--- src/rtl/reg_pair_write_arbiter_pkg.sv ---
// Shared types and constants for the register-pair write arbiter.
package reg_arb_pkg;

    // Clear sequence states; IDLE is the only state that accepts commands.
    typedef enum logic [1:0] {
        IDLE  = 2'd0,
        CLR_Q = 2'd1,
        CLR_R = 2'd2
    } state_e;

    // Target select encoding carried on req_sel.
    localparam logic SEL_Q = 1'b0;
    localparam logic SEL_R = 1'b1;

endpackage

--- src/rtl/reg_pair_write_arbiter_if.sv ---
// Command bus between the requesters and the register-pair arbiter.
interface reg_pair_write_arbiter_if #(
    parameter int WIDTH = 8,
    parameter int NREQ  = 2
);
    logic [NREQ-1:0]       req_valid;
    logic [NREQ-1:0]       req_ready;
    logic [NREQ-1:0]       req_sel;
    logic [NREQ-1:0]       req_clr;
    logic [NREQ*WIDTH-1:0] req_data;

    // Requester side drives commands and observes accept.
    modport master (
        output req_valid, req_sel, req_clr, req_data,
        input  req_ready
    );

    // Arbiter side observes commands and drives accept.
    modport slave (
        input  req_valid, req_sel, req_clr, req_data,
        output req_ready
    );
endinterface

--- src/rtl/reg_pair_write_arbiter_rr_arbiter.sv ---
// Combinational round-robin arbiter: searches upward from ptr+1 with wrap.
module rr_arbiter #(
    parameter int NREQ = 2
) (
    input  logic [NREQ-1:0]         req,
    input  logic [$clog2(NREQ)-1:0] ptr,
    output logic [NREQ-1:0]         gnt_oh,
    output logic [$clog2(NREQ)-1:0] gnt_idx
);
    localparam int IW = $clog2(NREQ);

    logic          found;
    logic [IW:0]   sum;
    logic [IW-1:0] cand;

    // Walk candidates ptr+1 .. ptr+NREQ (mod NREQ); first valid one wins.
    always_comb begin
        gnt_oh  = '0;
        gnt_idx = '0;
        found   = 1'b0;
        sum     = '0;
        cand    = '0;
        for (int off = 1; off <= NREQ; off++) begin
            sum = {1'b0, ptr} + (IW+1)'(off);
            if (sum >= (IW+1)'(NREQ)) begin
                sum = sum - (IW+1)'(NREQ);
            end
            cand = sum[IW-1:0];
            if (!found && req[cand]) begin
                found        = 1'b1;
                gnt_oh[cand] = 1'b1;
                gnt_idx      = cand;
            end
        end
    end
endmodule

--- src/rtl/reg_pair_write_arbiter.sv ---
// Round-robin arbiter owning the shared q/r register pair.
//
// state | meaning
// IDLE  | accepting commands; writes complete in one edge
// CLR_Q | clear accepted; q is zeroed on the next edge
// CLR_R | q zeroed; r is zeroed on the next edge, then back to IDLE
module reg_pair_write_arbiter
    import reg_arb_pkg::*;
#(
    parameter int WIDTH = 8,
    parameter int NREQ  = 2
) (
    input  logic                     clk,
    input  logic                     rst_n,
    reg_pair_write_arbiter_if.slave  bus,
    output logic [WIDTH-1:0]         q,
    output logic [WIDTH-1:0]         r,
    output logic                     busy,
    output logic                     wr_done,
    output logic [$clog2(NREQ)-1:0]  gnt_id
);
    localparam int IW = $clog2(NREQ);

    state_e            state_q, state_d;
    logic [IW-1:0]     ptr_q, ptr_d;
    logic [WIDTH-1:0]  q_val_q, q_val_d;
    logic [WIDTH-1:0]  r_val_q, r_val_d;
    logic              wr_done_q, wr_done_d;
    logic [IW-1:0]     gnt_id_q, gnt_id_d;

    logic [NREQ-1:0]   gnt_oh;
    logic [IW-1:0]     gnt_idx;
    logic [NREQ-1:0]   ready;
    logic              accept;
    logic [WIDTH-1:0]  data_arr [NREQ];
    logic [WIDTH-1:0]  win_data;
    logic              win_sel;
    logic              win_clr;

    rr_arbiter #(.NREQ(NREQ)) u_arb (
        .req     (bus.req_valid),
        .ptr     (ptr_q),
        .gnt_oh  (gnt_oh),
        .gnt_idx (gnt_idx)
    );

    for (genvar g = 0; g < NREQ; g++) begin : g_data
        assign data_arr[g] = bus.req_data[g*WIDTH +: WIDTH];
    end

    assign ready         = (state_q == IDLE) ? gnt_oh : '0;
    assign accept        = |(bus.req_valid & ready);
    assign win_data      = data_arr[gnt_idx];
    assign win_sel       = bus.req_sel[gnt_idx];
    assign win_clr       = bus.req_clr[gnt_idx];
    assign bus.req_ready = ready;

    // Next-state: accept in IDLE, then step the clear sequence q before r.
    always_comb begin
        state_d   = state_q;
        ptr_d     = ptr_q;
        q_val_d   = q_val_q;
        r_val_d   = r_val_q;
        wr_done_d = 1'b0;
        gnt_id_d  = gnt_id_q;
        unique case (state_q)
            IDLE: begin
                if (accept) begin
                    ptr_d    = gnt_idx;
                    gnt_id_d = gnt_idx;
                    if (win_clr) begin
                        state_d = CLR_Q;
                    end else begin
                        wr_done_d = 1'b1;
                        if (win_sel == SEL_R) r_val_d = win_data;
                        else                  q_val_d = win_data;
                    end
                end
            end
            CLR_Q: begin
                q_val_d = '0;
                state_d = CLR_R;
            end
            CLR_R: begin
                r_val_d   = '0;
                wr_done_d = 1'b1;
                state_d   = IDLE;
            end
            default: state_d = IDLE;
        endcase
    end

    // State and register-pair flops; pointer resets so requester 0 goes first.
    always_ff @(posedge clk or negedge rst_n) begin
        if (!rst_n) begin
            state_q   <= IDLE;
            ptr_q     <= IW'(NREQ - 1);
            q_val_q   <= '0;
            r_val_q   <= '0;
            wr_done_q <= 1'b0;
            gnt_id_q  <= '0;
        end else begin
            state_q   <= state_d;
            ptr_q     <= ptr_d;
            q_val_q   <= q_val_d;
            r_val_q   <= r_val_d;
            wr_done_q <= wr_done_d;
            gnt_id_q  <= gnt_id_d;
        end
    end

    assign q       = q_val_q;
    assign r       = r_val_q;
    assign busy    = (state_q == CLR_Q) || (state_q == CLR_R);
    assign wr_done = wr_done_q;
    assign gnt_id  = gnt_id_q;
endmodule

--- src/flat_wrapper.sv ---
// flat-port wrapper written by rule: the top's interface ports become plain ports
module reg_pair_write_arbiter_flat import reg_arb_pkg::*;
#(
    parameter int WIDTH = 8,
    parameter int NREQ  = 2
)
  (clk, rst_n, q, r, busy, wr_done, gnt_id, bus_req_valid, bus_req_sel, bus_req_clr, bus_req_data, bus_req_ready);
  reg_pair_write_arbiter_if #(.WIDTH(WIDTH), .NREQ(NREQ)) bus_i ();
  input  logic clk;
  input  logic rst_n;
  output logic [WIDTH-1:0] q;
  output logic [WIDTH-1:0] r;
  output logic busy;
  output logic wr_done;
  output logic [$clog2(NREQ)-1:0] gnt_id;
  input wire logic [$bits(bus_i.req_valid)-1:0] bus_req_valid;
  input wire logic [$bits(bus_i.req_sel)-1:0] bus_req_sel;
  input wire logic [$bits(bus_i.req_clr)-1:0] bus_req_clr;
  input wire logic [$bits(bus_i.req_data)-1:0] bus_req_data;
  output wire logic [$bits(bus_i.req_ready)-1:0] bus_req_ready;
  assign bus_i.req_valid = bus_req_valid;
  assign bus_i.req_sel = bus_req_sel;
  assign bus_i.req_clr = bus_req_clr;
  assign bus_i.req_data = bus_req_data;
  assign bus_req_ready = bus_i.req_ready;
  reg_pair_write_arbiter #(.WIDTH(WIDTH), .NREQ(NREQ)) u_core (.clk(clk), .rst_n(rst_n), .bus(bus_i), .q(q), .r(r), .busy(busy), .wr_done(wr_done), .gnt_id(gnt_id));
endmodule
--- config.mk ---
export PLATFORM = ihp-sg13g2
export DESIGN_NAME = reg_pair_write_arbiter_flat
export DESIGN_NICKNAME = d
export VERILOG_FILES = /design/src/rtl/reg_pair_write_arbiter_pkg.sv /design/src/rtl/reg_pair_write_arbiter_if.sv /design/src/rtl/reg_pair_write_arbiter_rr_arbiter.sv /design/src/rtl/reg_pair_write_arbiter.sv /design/src/flat_wrapper.sv
export SDC_FILE = /design/constraint.sdc
export NUM_CORES = 1
export LEC_CHECK = 0
export BUFFER_PORTS_ARGS = -buffer_cell sg13g2_buf_4
export CAP_MARGIN = 15
export CORE_MARGIN = 20
export CORE_UTILIZATION = 50
export DETAILED_ROUTE_END_ITERATION = 10
export HOLD_SLACK_MARGIN = 0.06
export PLACE_DENSITY_LB_ADDON = 0.1
export SKIP_CTS_REPAIR_TIMING = 1
export SLEW_MARGIN = 30
export SYNTH_ARGS = -nofsm -noshare
export SYNTH_HDL_FRONTEND = slang
export SYNTH_SLANG_ARGS = --single-unit
--- constraint.sdc ---
create_clock -name clk -period 1.8 [get_ports clk]
set_clock_uncertainty 0.15 [all_clocks]
set_input_delay 0.09 -clock clk [delete_from_list [all_inputs] [get_ports clk]]
set_output_delay 0.09 -clock clk [all_outputs]
set_load 0.05 [all_outputs]
# == After elaboration in Yosys (flattened, before gate mapping) ==
# Cells that the tools add are included.
# word_totals
register_bits,21
inputBits,24
output_inout_bits,21
# classes
order_cmp,8
eq_ne,7
reduce_logical,13
bitwise,3
addsub,4
n_mux,37
# ops
operator,count
$mux 8,9
$pmux 8 s2,2
$mux 1,17
$mux 2,5
$reduce_and 4->1,2
$ge 2x2->1 const B,3
$lt 1x2->1 const B,3
$ne 2x1->1 const B,3
$ne 2x2->1 const B,2
$pmux 2 s2,1
$reduce_and 2->1,2
$reduce_bool 2->1,2
$logic_and 1x1->1,3
$add 1x1->2 const B,1
$add 1x2->2 const B,1
$and 2x2->2,1
$demux 1 s1,2
$eq 2x1->1 const B,1
$eq 2x2->1 const B,1
$ge 1x1->1 const B,2
$logic_not 2->1,1
$not 1->2,1
$or 2x2->2,1
$pmux 1 s2,1
4 further kinds,5

# == Longest topological paths before layout ==
# Gate-level depths: netlist of run 1.
# logic_depth
depth_word,17
ltp_mapped,6
depth_no_buf,5

# == By module ==
# From an unflattened synthesis of run 1, not the netlist that was laid out.
# hier_totals
hier_cells,110
hier_area_um2,1890.6
# by_module_without_submodules
mod,cells_per_inst,area_each_um2,seq_area_each_um2,instances
reg_pair_write_arbiter,105,1850.7,1028.8,1
rr_arbiter,5,39.9,0.0,1

# == Worst setup path after synthesis of run 1 ==
# OpenSTA, ideal clock, no wires.
# synth_timing
path_type,register to register
from,register u_core.ptr_q
to,"register u_core.r_val_q[0], in the netlist u_core.r[0]"
arrival_time_ps,964
synth_period_minus_slack_ps,1234
required_ps,1530
setup_ps,120
stages_incl_launch_ff,7
setup_slack_ps,566
n_path_buf,1
cell_sequence,dfrbpq_1 > nand2b_2 > a21o_1 > a221oi_1 > buf_4 > mux2_1 > a21o_1
# synth_between
elab_chain_len,17
elab_cells_between_ends,49
cone_classes,add/sub (4); order compare (6); eq/ne (3); mux (27); bitwise (3); reduce/logical (6)
# synth_rtl
element,line,text
start: declaration,reg_pair_write_arbiter.sv:25,"logic [IW-1:0] ptr_q, ptr_d;"
start signal: assignment,reg_pair_write_arbiter.sv:97,ptr_q <= IW'(NREQ - 1);
start signal: assignment,reg_pair_write_arbiter.sv:104,ptr_q <= ptr_d;
"parallel branches: the longest is 17 deep, another holds $add 1x2->2",-,
end signal: assignment,reg_pair_write_arbiter.sv:106,r_val_q <= r_val_d;
end: declaration,reg_pair_write_arbiter.sv:27,"logic [WIDTH-1:0] r_val_q, r_val_d;"
# Parallel ways; which one is timed is not known. The select of a mux whose other input is x is not followed.
# A chain may end at the register's enable or synchronous reset.

# == Final worst setup path of run 1 ==
# layout_timing
from,input bus_req_valid[0]
to,"register u_core.q_val_q[4], in the netlist u_core.q[4]"
# layout_between
elab_chain_len,14
elab_cells_between_ends,31
cone_classes,eq/ne (3); mux (21); bitwise (3); reduce/logical (4)
# layout_rtl
element,line,text
start: declaration,flat_wrapper.sv:16,input wire logic [$bits(bus_i.req_valid)-1:0] bus_req_valid;
$mux 1 (implied by the code) (2 in series),reg_pair_write_arbiter_rr_arbiter.sv:29,if (!found && req[cand]) begin
$mux 1,reg_pair_write_arbiter_rr_arbiter.sv:29,
$logic_not 1->1,reg_pair_write_arbiter_rr_arbiter.sv:29,
$logic_and 1x1->1,reg_pair_write_arbiter_rr_arbiter.sv:29,
$mux 1,reg_pair_write_arbiter_rr_arbiter.sv:29,
$not 1->2 (implied by the code),reg_pair_write_arbiter.sv:53,assign win_data = data_arr[gnt_idx];
$mux 8 (implied by the code) (3 in series),reg_pair_write_arbiter.sv:53,
$mux 8,reg_pair_write_arbiter.sv:75,if (win_sel == SEL_R) r_val_d = win_data;
$mux 8,reg_pair_write_arbiter.sv:71,if (win_clr) begin
$mux 8,reg_pair_write_arbiter.sv:68,if (accept) begin
$pmux 8 s2,reg_pair_write_arbiter.sv:66,unique case (state_q)
end signal: assignment,reg_pair_write_arbiter.sv:105,q_val_q <= q_val_d;
end: declaration,reg_pair_write_arbiter.sv:26,"logic [WIDTH-1:0] q_val_q, q_val_d;"
# Parallel ways exist; a longest one is shown, timed or not. The select of a mux whose other input is x is not followed.

==> flow_summary_export.csv, run 1 <==
group,metric,value,unit
worst_setup_path,worst-setup-path-type,"input pin to flop",
floorplanning,start_util,53.1,%
cts,clk_pin_slew,0.06,ns
floorplanning,coreArea,3860,µm²
worst_setup_path,start_kind,"input pin",
route,drc,0,
finish,fin_nets,194,
global_routing,grt_pass1_wl,6690,µm
finish,regArea,1030,µm²
global_routing,gr-usage-all-layers,5.96,%
floorplanning,fp.dieArea,10800,µm²
timing,worstMarginPinSlew,0.228,ns
place,dp_hpwl,3630,µm
route,wl_per_cell,26.5,µm
timing,rsz0062_at_grt,"false",
synth,ys_warn_count,1,
worst_hold_path,hp-start,"bus_req_data[8]",
route,ant_nets,0,
worst_hold_path,hold_end,"u_core.q[0]",
cts,cts_root_buf,"buf_2",
route,drtIter0Drc,56,
timing,relSlewSlack,90.9,%
cts,clockBufferDepth,2,
worst_hold_path,holdPathStages,3,
timing,period_needed,1.74,ns
synth,syn_inst,105,
worst_setup_path,path_buf_inv,4,
global_routing,antenna_found_initial,0,
synth,syn_nets,129,
flow_run,max_cap_viol_count,0,
route,metal2Wirelength,2460,µm
worst_setup_path,critical-path-top-delay-family,"buffers and inverters",
place,placed_area,2700,µm²
finish,finish.utilization,75.7,%
synth,ys_types,20,
global_routing,grt_max_degree,9,
worst_setup_path,rr_endpoint,"u_core.q[4]",
route,dr_wl_metal3,1950,µm
floorplanning,die_x,104,µm
synth,ys_ff_latch,21,
synth,postSynthAreaPerCell,19.5,µm²
finish,multi_input_area,953,µm²
run_status,status,"finished, final reports clean",
finish,area_growth_syn_to_layout,42.5,%
worst_hold_path,hold_class,"input pin to flop",
cts,cts_tree,"built",
worst_setup_path,rrSetupSlack,0.11,ns
timing,drv_fanout,0,
timing,drv_slew,0,
place,dp_slack,0.393,ns
route,num_vias,963,
route,via_per_inst,5.63,
floorplanning,nWellTaps,0,
synth,ys_seq_area_share,50.2,%
place,place_congestion,0.542,
power,p_per_area,771,nW/µm²
finish,final_area,2920,µm²
power,ir_drop,6160,µV
worst_setup_path,critical_path_required,1.74,ns
global_routing,grt_overflow,0,
floorplanning,num_io_pins,45,
timing,setup_tns,0,ns
timing,hold_viol_final,0,
worst_setup_path,cp_slowest_stage_delay,0.39,ns
timing,final_min_period_over_clock_period,96.8,%
worst_setup_path,end_kind,"flop",
route,wl,4530,µm
timing,fmax,574,MHz
cts,clkSinkCount,21,
route,first_pass_iters,4,
route,route.metal4.wl,116,µm
finish,fillers,175,
cts,htreeDepth,2,
finish,antenna_cells,0,
floorplanning,row_count,16,
global_routing,grt_pass1_vias,988,
synth,syn-cell-area,2050,µm²
worst_setup_path,worstReg2RegStart,"u_core.ptr_q",
cts,clock_latency,0.20,ns
place,portBuffers,44,
worst_setup_path,path_max_fanout,7,
worst_setup_path,crit_path_top_delay_cell,"dlygate4sd3_1",
worst_setup_path,path_cells,"dlygate4sd3_1 -> buf_4 -> nand2b_2 -> and2_1 -> buf_1 -> mux2_1 -> dlygate4sd3_1 -> mux2_1",
power,total_leakage_power,83.4,nW
worst_setup_path,crit_arrival,1.68,ns
timing,setup_ws,0.0573,ns
timing,holdWs,0.0708,ns
finish,drive_above_1_share,30.4,%
floorplanning,die_y,104,µm
worst_setup_path,ff2ff_path_depth,6,
cts,numCtsBuffers,5,
timing,setup_viol,0,
[Yosys cell counts (all sizes together)]
| cell type | instances | area [µm²] |
|---|---|---|
| nor2 | 7 | 50.8 |
| or2 | 3 | 29.0 |
| nand2b | 3 | 32.7 |
| a22oi | 1 | 10.8 |
| nand3 | 1 | 9.07 |
| a221oi | 2 | 29.0 |
| inv | 2 | 10.9 |
| a21oi | 2 | 18.1 |
| a21o | 9 | 114 |
| mux2 | 24 | 435 |
| dfrbpq | 21 | 1030 |
| buf | 5 | 58.1 |
| nor2b | 8 | 72.6 |
| and2 | 11 | 99.8 |
| nand4 | 1 | 10.9 |
| nand2 | 5 | 39.9 |
[report_power, final]
group	switching [W]	internal (W)	total (W)
Combinational	0.000575	0.000504	0.00108
Sequential	0.0000845	0.000921	0.00101
Clock	0.000107	0.0000607	0.000168
[layer usage]
layer   global-route usage, %  part of all wire (%)
Metal2                   16.1                    54
Metal3                   8.75                    43
Metal4                      0                   2.6
Metal5                      0                     0
[tightest hold or removal path: cells and delay by family]
| family | cells | cell delay [ns] |
|---|---|---|
| multiplexers | 2 | 0.21 |
| buffers and inverters | 1 | 0.06 |
[cell type report]
class / instances / share of cell area, %
Timing Repair Buffer: 63 / 29.7
Clock inverter: 3 / 0.559
Multi-Input combinational cell: 77 / 32.6
Sequential cell: 21 / 35.2
Clock buffer: 5 / 1.55
Inverter: 2 / 0.373
[state kept, by name, summed over array words and instances, names as in the netlist]
| signal | flops |
|---|---|
| u_core.ptr_q | 1 |
| u_core.gnt_id | 1 |
| u_core.r | 8 |
| u_core.q | 8 |
| u_core.state_q | 2 |
| u_core.wr_done | 1 |
[kinds of logic after synthesis]
kind of cell,Yosys count,share of synthesized area [%]
buf+inv,7,3.36
flops,21,50.2
compound gates,14,8.41
mux,24,21.2
simple gates,39,16.8
[cells in the final DEF (no fill, tap or decap)]
cell           instances
a221oi_1               2
nand2_1                4
a21oi_1                2
mux2_1                24
inv_1                  5
dfrbpq_1              21
nand2b_2               1
and2_1                11
nor2b_1                8
nand4_1                1
or2_1                  2
nand2b_1               2
buf_2                  5
buf_4                 44
buf_1                  9
a21o_1                 9
nor2_1                 7
or2_2                  1
a22oi_1                1
nand3_1                1
nand2_2                1
dlygate4sd3_1         10
[worst max path at each step]
stage                           startpoint     endpoint  slack [ns]  cells after the start
after global placement        u_core.ptr_q  u_core.r[0]        0.43                      6
after CTS                     u_core.ptr_q  u_core.r[4]        0.38                      6
after floorplan               u_core.ptr_q  u_core.r[0]        0.57                      6
after global routing      bus_req_valid[0]  u_core.q[4]        0.02                      8
after detailed placement      u_core.ptr_q  u_core.r[6]        0.39                      6
final                     bus_req_valid[0]  u_core.q[4]        0.06                      8
[stage by stage]
stage / power, W / std cells
floorplan: 0.00170 / 105
global placement: 0.00205 / 153
detailed placement: 0.00207 / 153
CTS: 0.00224 / 161
global route: 0.00236 / 171
finish: 0.00225 / 171
Power figures use the tool's default switching activity.
==> run 2: changes to the inputs <==
- clock period: 1.8 -> 1.7 ns (I/O delays scaled with it)
==> flow_summary_export.csv, run 2 (same netlist as run 1, synthesis figures left out) <==
group,metric,value,unit
worst_setup_path,crit_path_top_delay_cell,"dlygate4sd3_1",
route,first_pass_iters,4,
floorplanning,die_y,104,µm
worst_hold_path,hold_class,"input pin to flop",
worst_setup_path,end_kind,"flop",
global_routing,gr-usage-all-layers,6.06,%
global_routing,grt_pass1_vias,997,
floorplanning,start_util,53.1,%
route,wl,4710,µm
cts,clock_latency,0.21,ns
cts,clk_pin_slew,0.06,ns
timing,relSlewSlack,90.4,%
floorplanning,die_x,104,µm
timing,setup_ws,0.0860,ns
place,dp_hpwl,3700,µm
timing,setup_viol,0,
floorplanning,coreArea,3860,µm²
cts,numCtsBuffers,5,
power,ir_drop,5370,µV
worst_setup_path,cp_slowest_stage_delay,0.39,ns
global_routing,grt_max_degree,9,
floorplanning,fp.dieArea,10800,µm²
worst_setup_path,worst-setup-path-type,"input pin to flop",
timing,hold_viol_final,0,
floorplanning,num_io_pins,45,
worst_setup_path,path_cells,"dlygate4sd3_1 -> buf_4 -> nand2b_2 -> and2_1 -> mux2_1 -> dlygate4sd3_1 -> mux2_1",
route,drc,0,
timing,period_needed,1.61,ns
cts,cts_tree,"built",
run_status,status,"finished, final reports clean",
worst_setup_path,start_kind,"input pin",
timing,worstMarginPinSlew,0.241,ns
cts,htreeDepth,2,
floorplanning,row_count,16,
finish,final_cell_mix,"44 x buf_4, 24 x mux2_1, 21 x dfrbpq_1",
place,post-place-cells,153,
finish,drive_above_1_share,29.7,%
worst_setup_path,path_max_fanout,8,
worst_setup_path,crit_arrival,1.56,ns
power,p_per_area,804,nW/µm²
finish,fin_nets,198,
timing,drv_slew,0,
place,place_congestion,0.531,
timing,fmax,620,MHz
cts,clockBufferDepth,2,
cts,clkSinkCount,21,
cts,cts_root_buf,"buf_2",
global_routing,grt_pass1_wl,6720,µm
timing,setup_tns,0,ns
finish,area_growth_syn_to_layout,45.7,%
worst_setup_path,critical_path_required,1.64,ns
place,dp_slack,0.298,ns
route,via_per_inst,5.70,
place,portBuffers,44,
timing,drv_fanout,0,
timing,rsz0062_at_grt,"false",
finish,final_cell_count_no_fill,175,
finish,antenna_cells,0,
global_routing,grt_overflow,0,
floorplanning,nWellTaps,0,
global_routing,antenna_found_initial,0,
route,num_vias,998,
route,wl_per_cell,26.9,µm
route,drtIter0Drc,75,
flow_run,max_cap_viol_count,0,
timing,final_min_period_over_clock_period,94.9,%
timing,holdWs,0.0615,ns
power,total_leakage_power,82.6,nW
route,ant_nets,0,
finish,final_common_cell,"buf_4",
[run 2: per-layer routing]
layer | wire (µm) | vias to the layer above | GRT usage (%)
Metal5 | 1 | - | 0
Metal4 | 247 | 2 | 0
Metal3 | 1910 | 32 | 9.08
Metal2 | 2550 | 448 | 16.1
Metal1 | - | 516 | -
[run 2: area by class of cell]
| cell class | count | area [µm²] |
|---|---|---|
| clock buffer | 5 | 45.4 |
| clock inverter | 3 | 16.3 |
| sequential | 21 | 1030 |
| multi-input combinational | 77 | 953 |
| fill | 162 | 875 |
| timing repair buffer | 67 | 933 |
| inverter | 2 | 10.9 |
[run 2: final timing paths]
| path | start | to | slack [ns] | depth (start not counted) |
|---|---|---|---|---|
| max | bus_req_valid[0] | u_core.q[1] | 0.09 | 7 |
| min in group asynchronous | rst_n | u_core.r[0] | 0.28 | 2 |
| min | bus_req_data[10] | u_core.q[2] | 0.06 | 3 |
| max in group asynchronous | rst_n | u_core.wr_done | 0.68 | 4 |
| max reg2reg | u_core.ptr_q | u_core.q[1] | 0.14 | 5 |
| min reg2reg | u_core.gnt_id | u_core.gnt_id | 0.17 | 2 |
[run 2: worst max-delay path, delay by kind of cell]
kind | cells | cell delay (ns)
buffers and inverters | 3 | 0.85
AND/OR/NAND/NOR | 2 | 0.29
multiplexers | 2 | 0.34
[run 2: metrics by stage]
step           util (%)  cell area [µm²]  total power [W]
4_1_cts            71.4             2760          0.00237
3_5_place_dp       69.8             2700          0.00220
5_1_grt            77.3             2990          0.00251
6_report           77.3             2990          0.00240
3_3_place_gp       69.8             2700          0.00217
2_1_floorplan         -             2050          0.00180
[run 2: where the power goes]
group          switching (W)  total (W)  internal [W]
logic               0.000616    0.00116      0.000543
clock network       0.000113   0.000178     0.0000641
registers          0.0000887    0.00106      0.000975
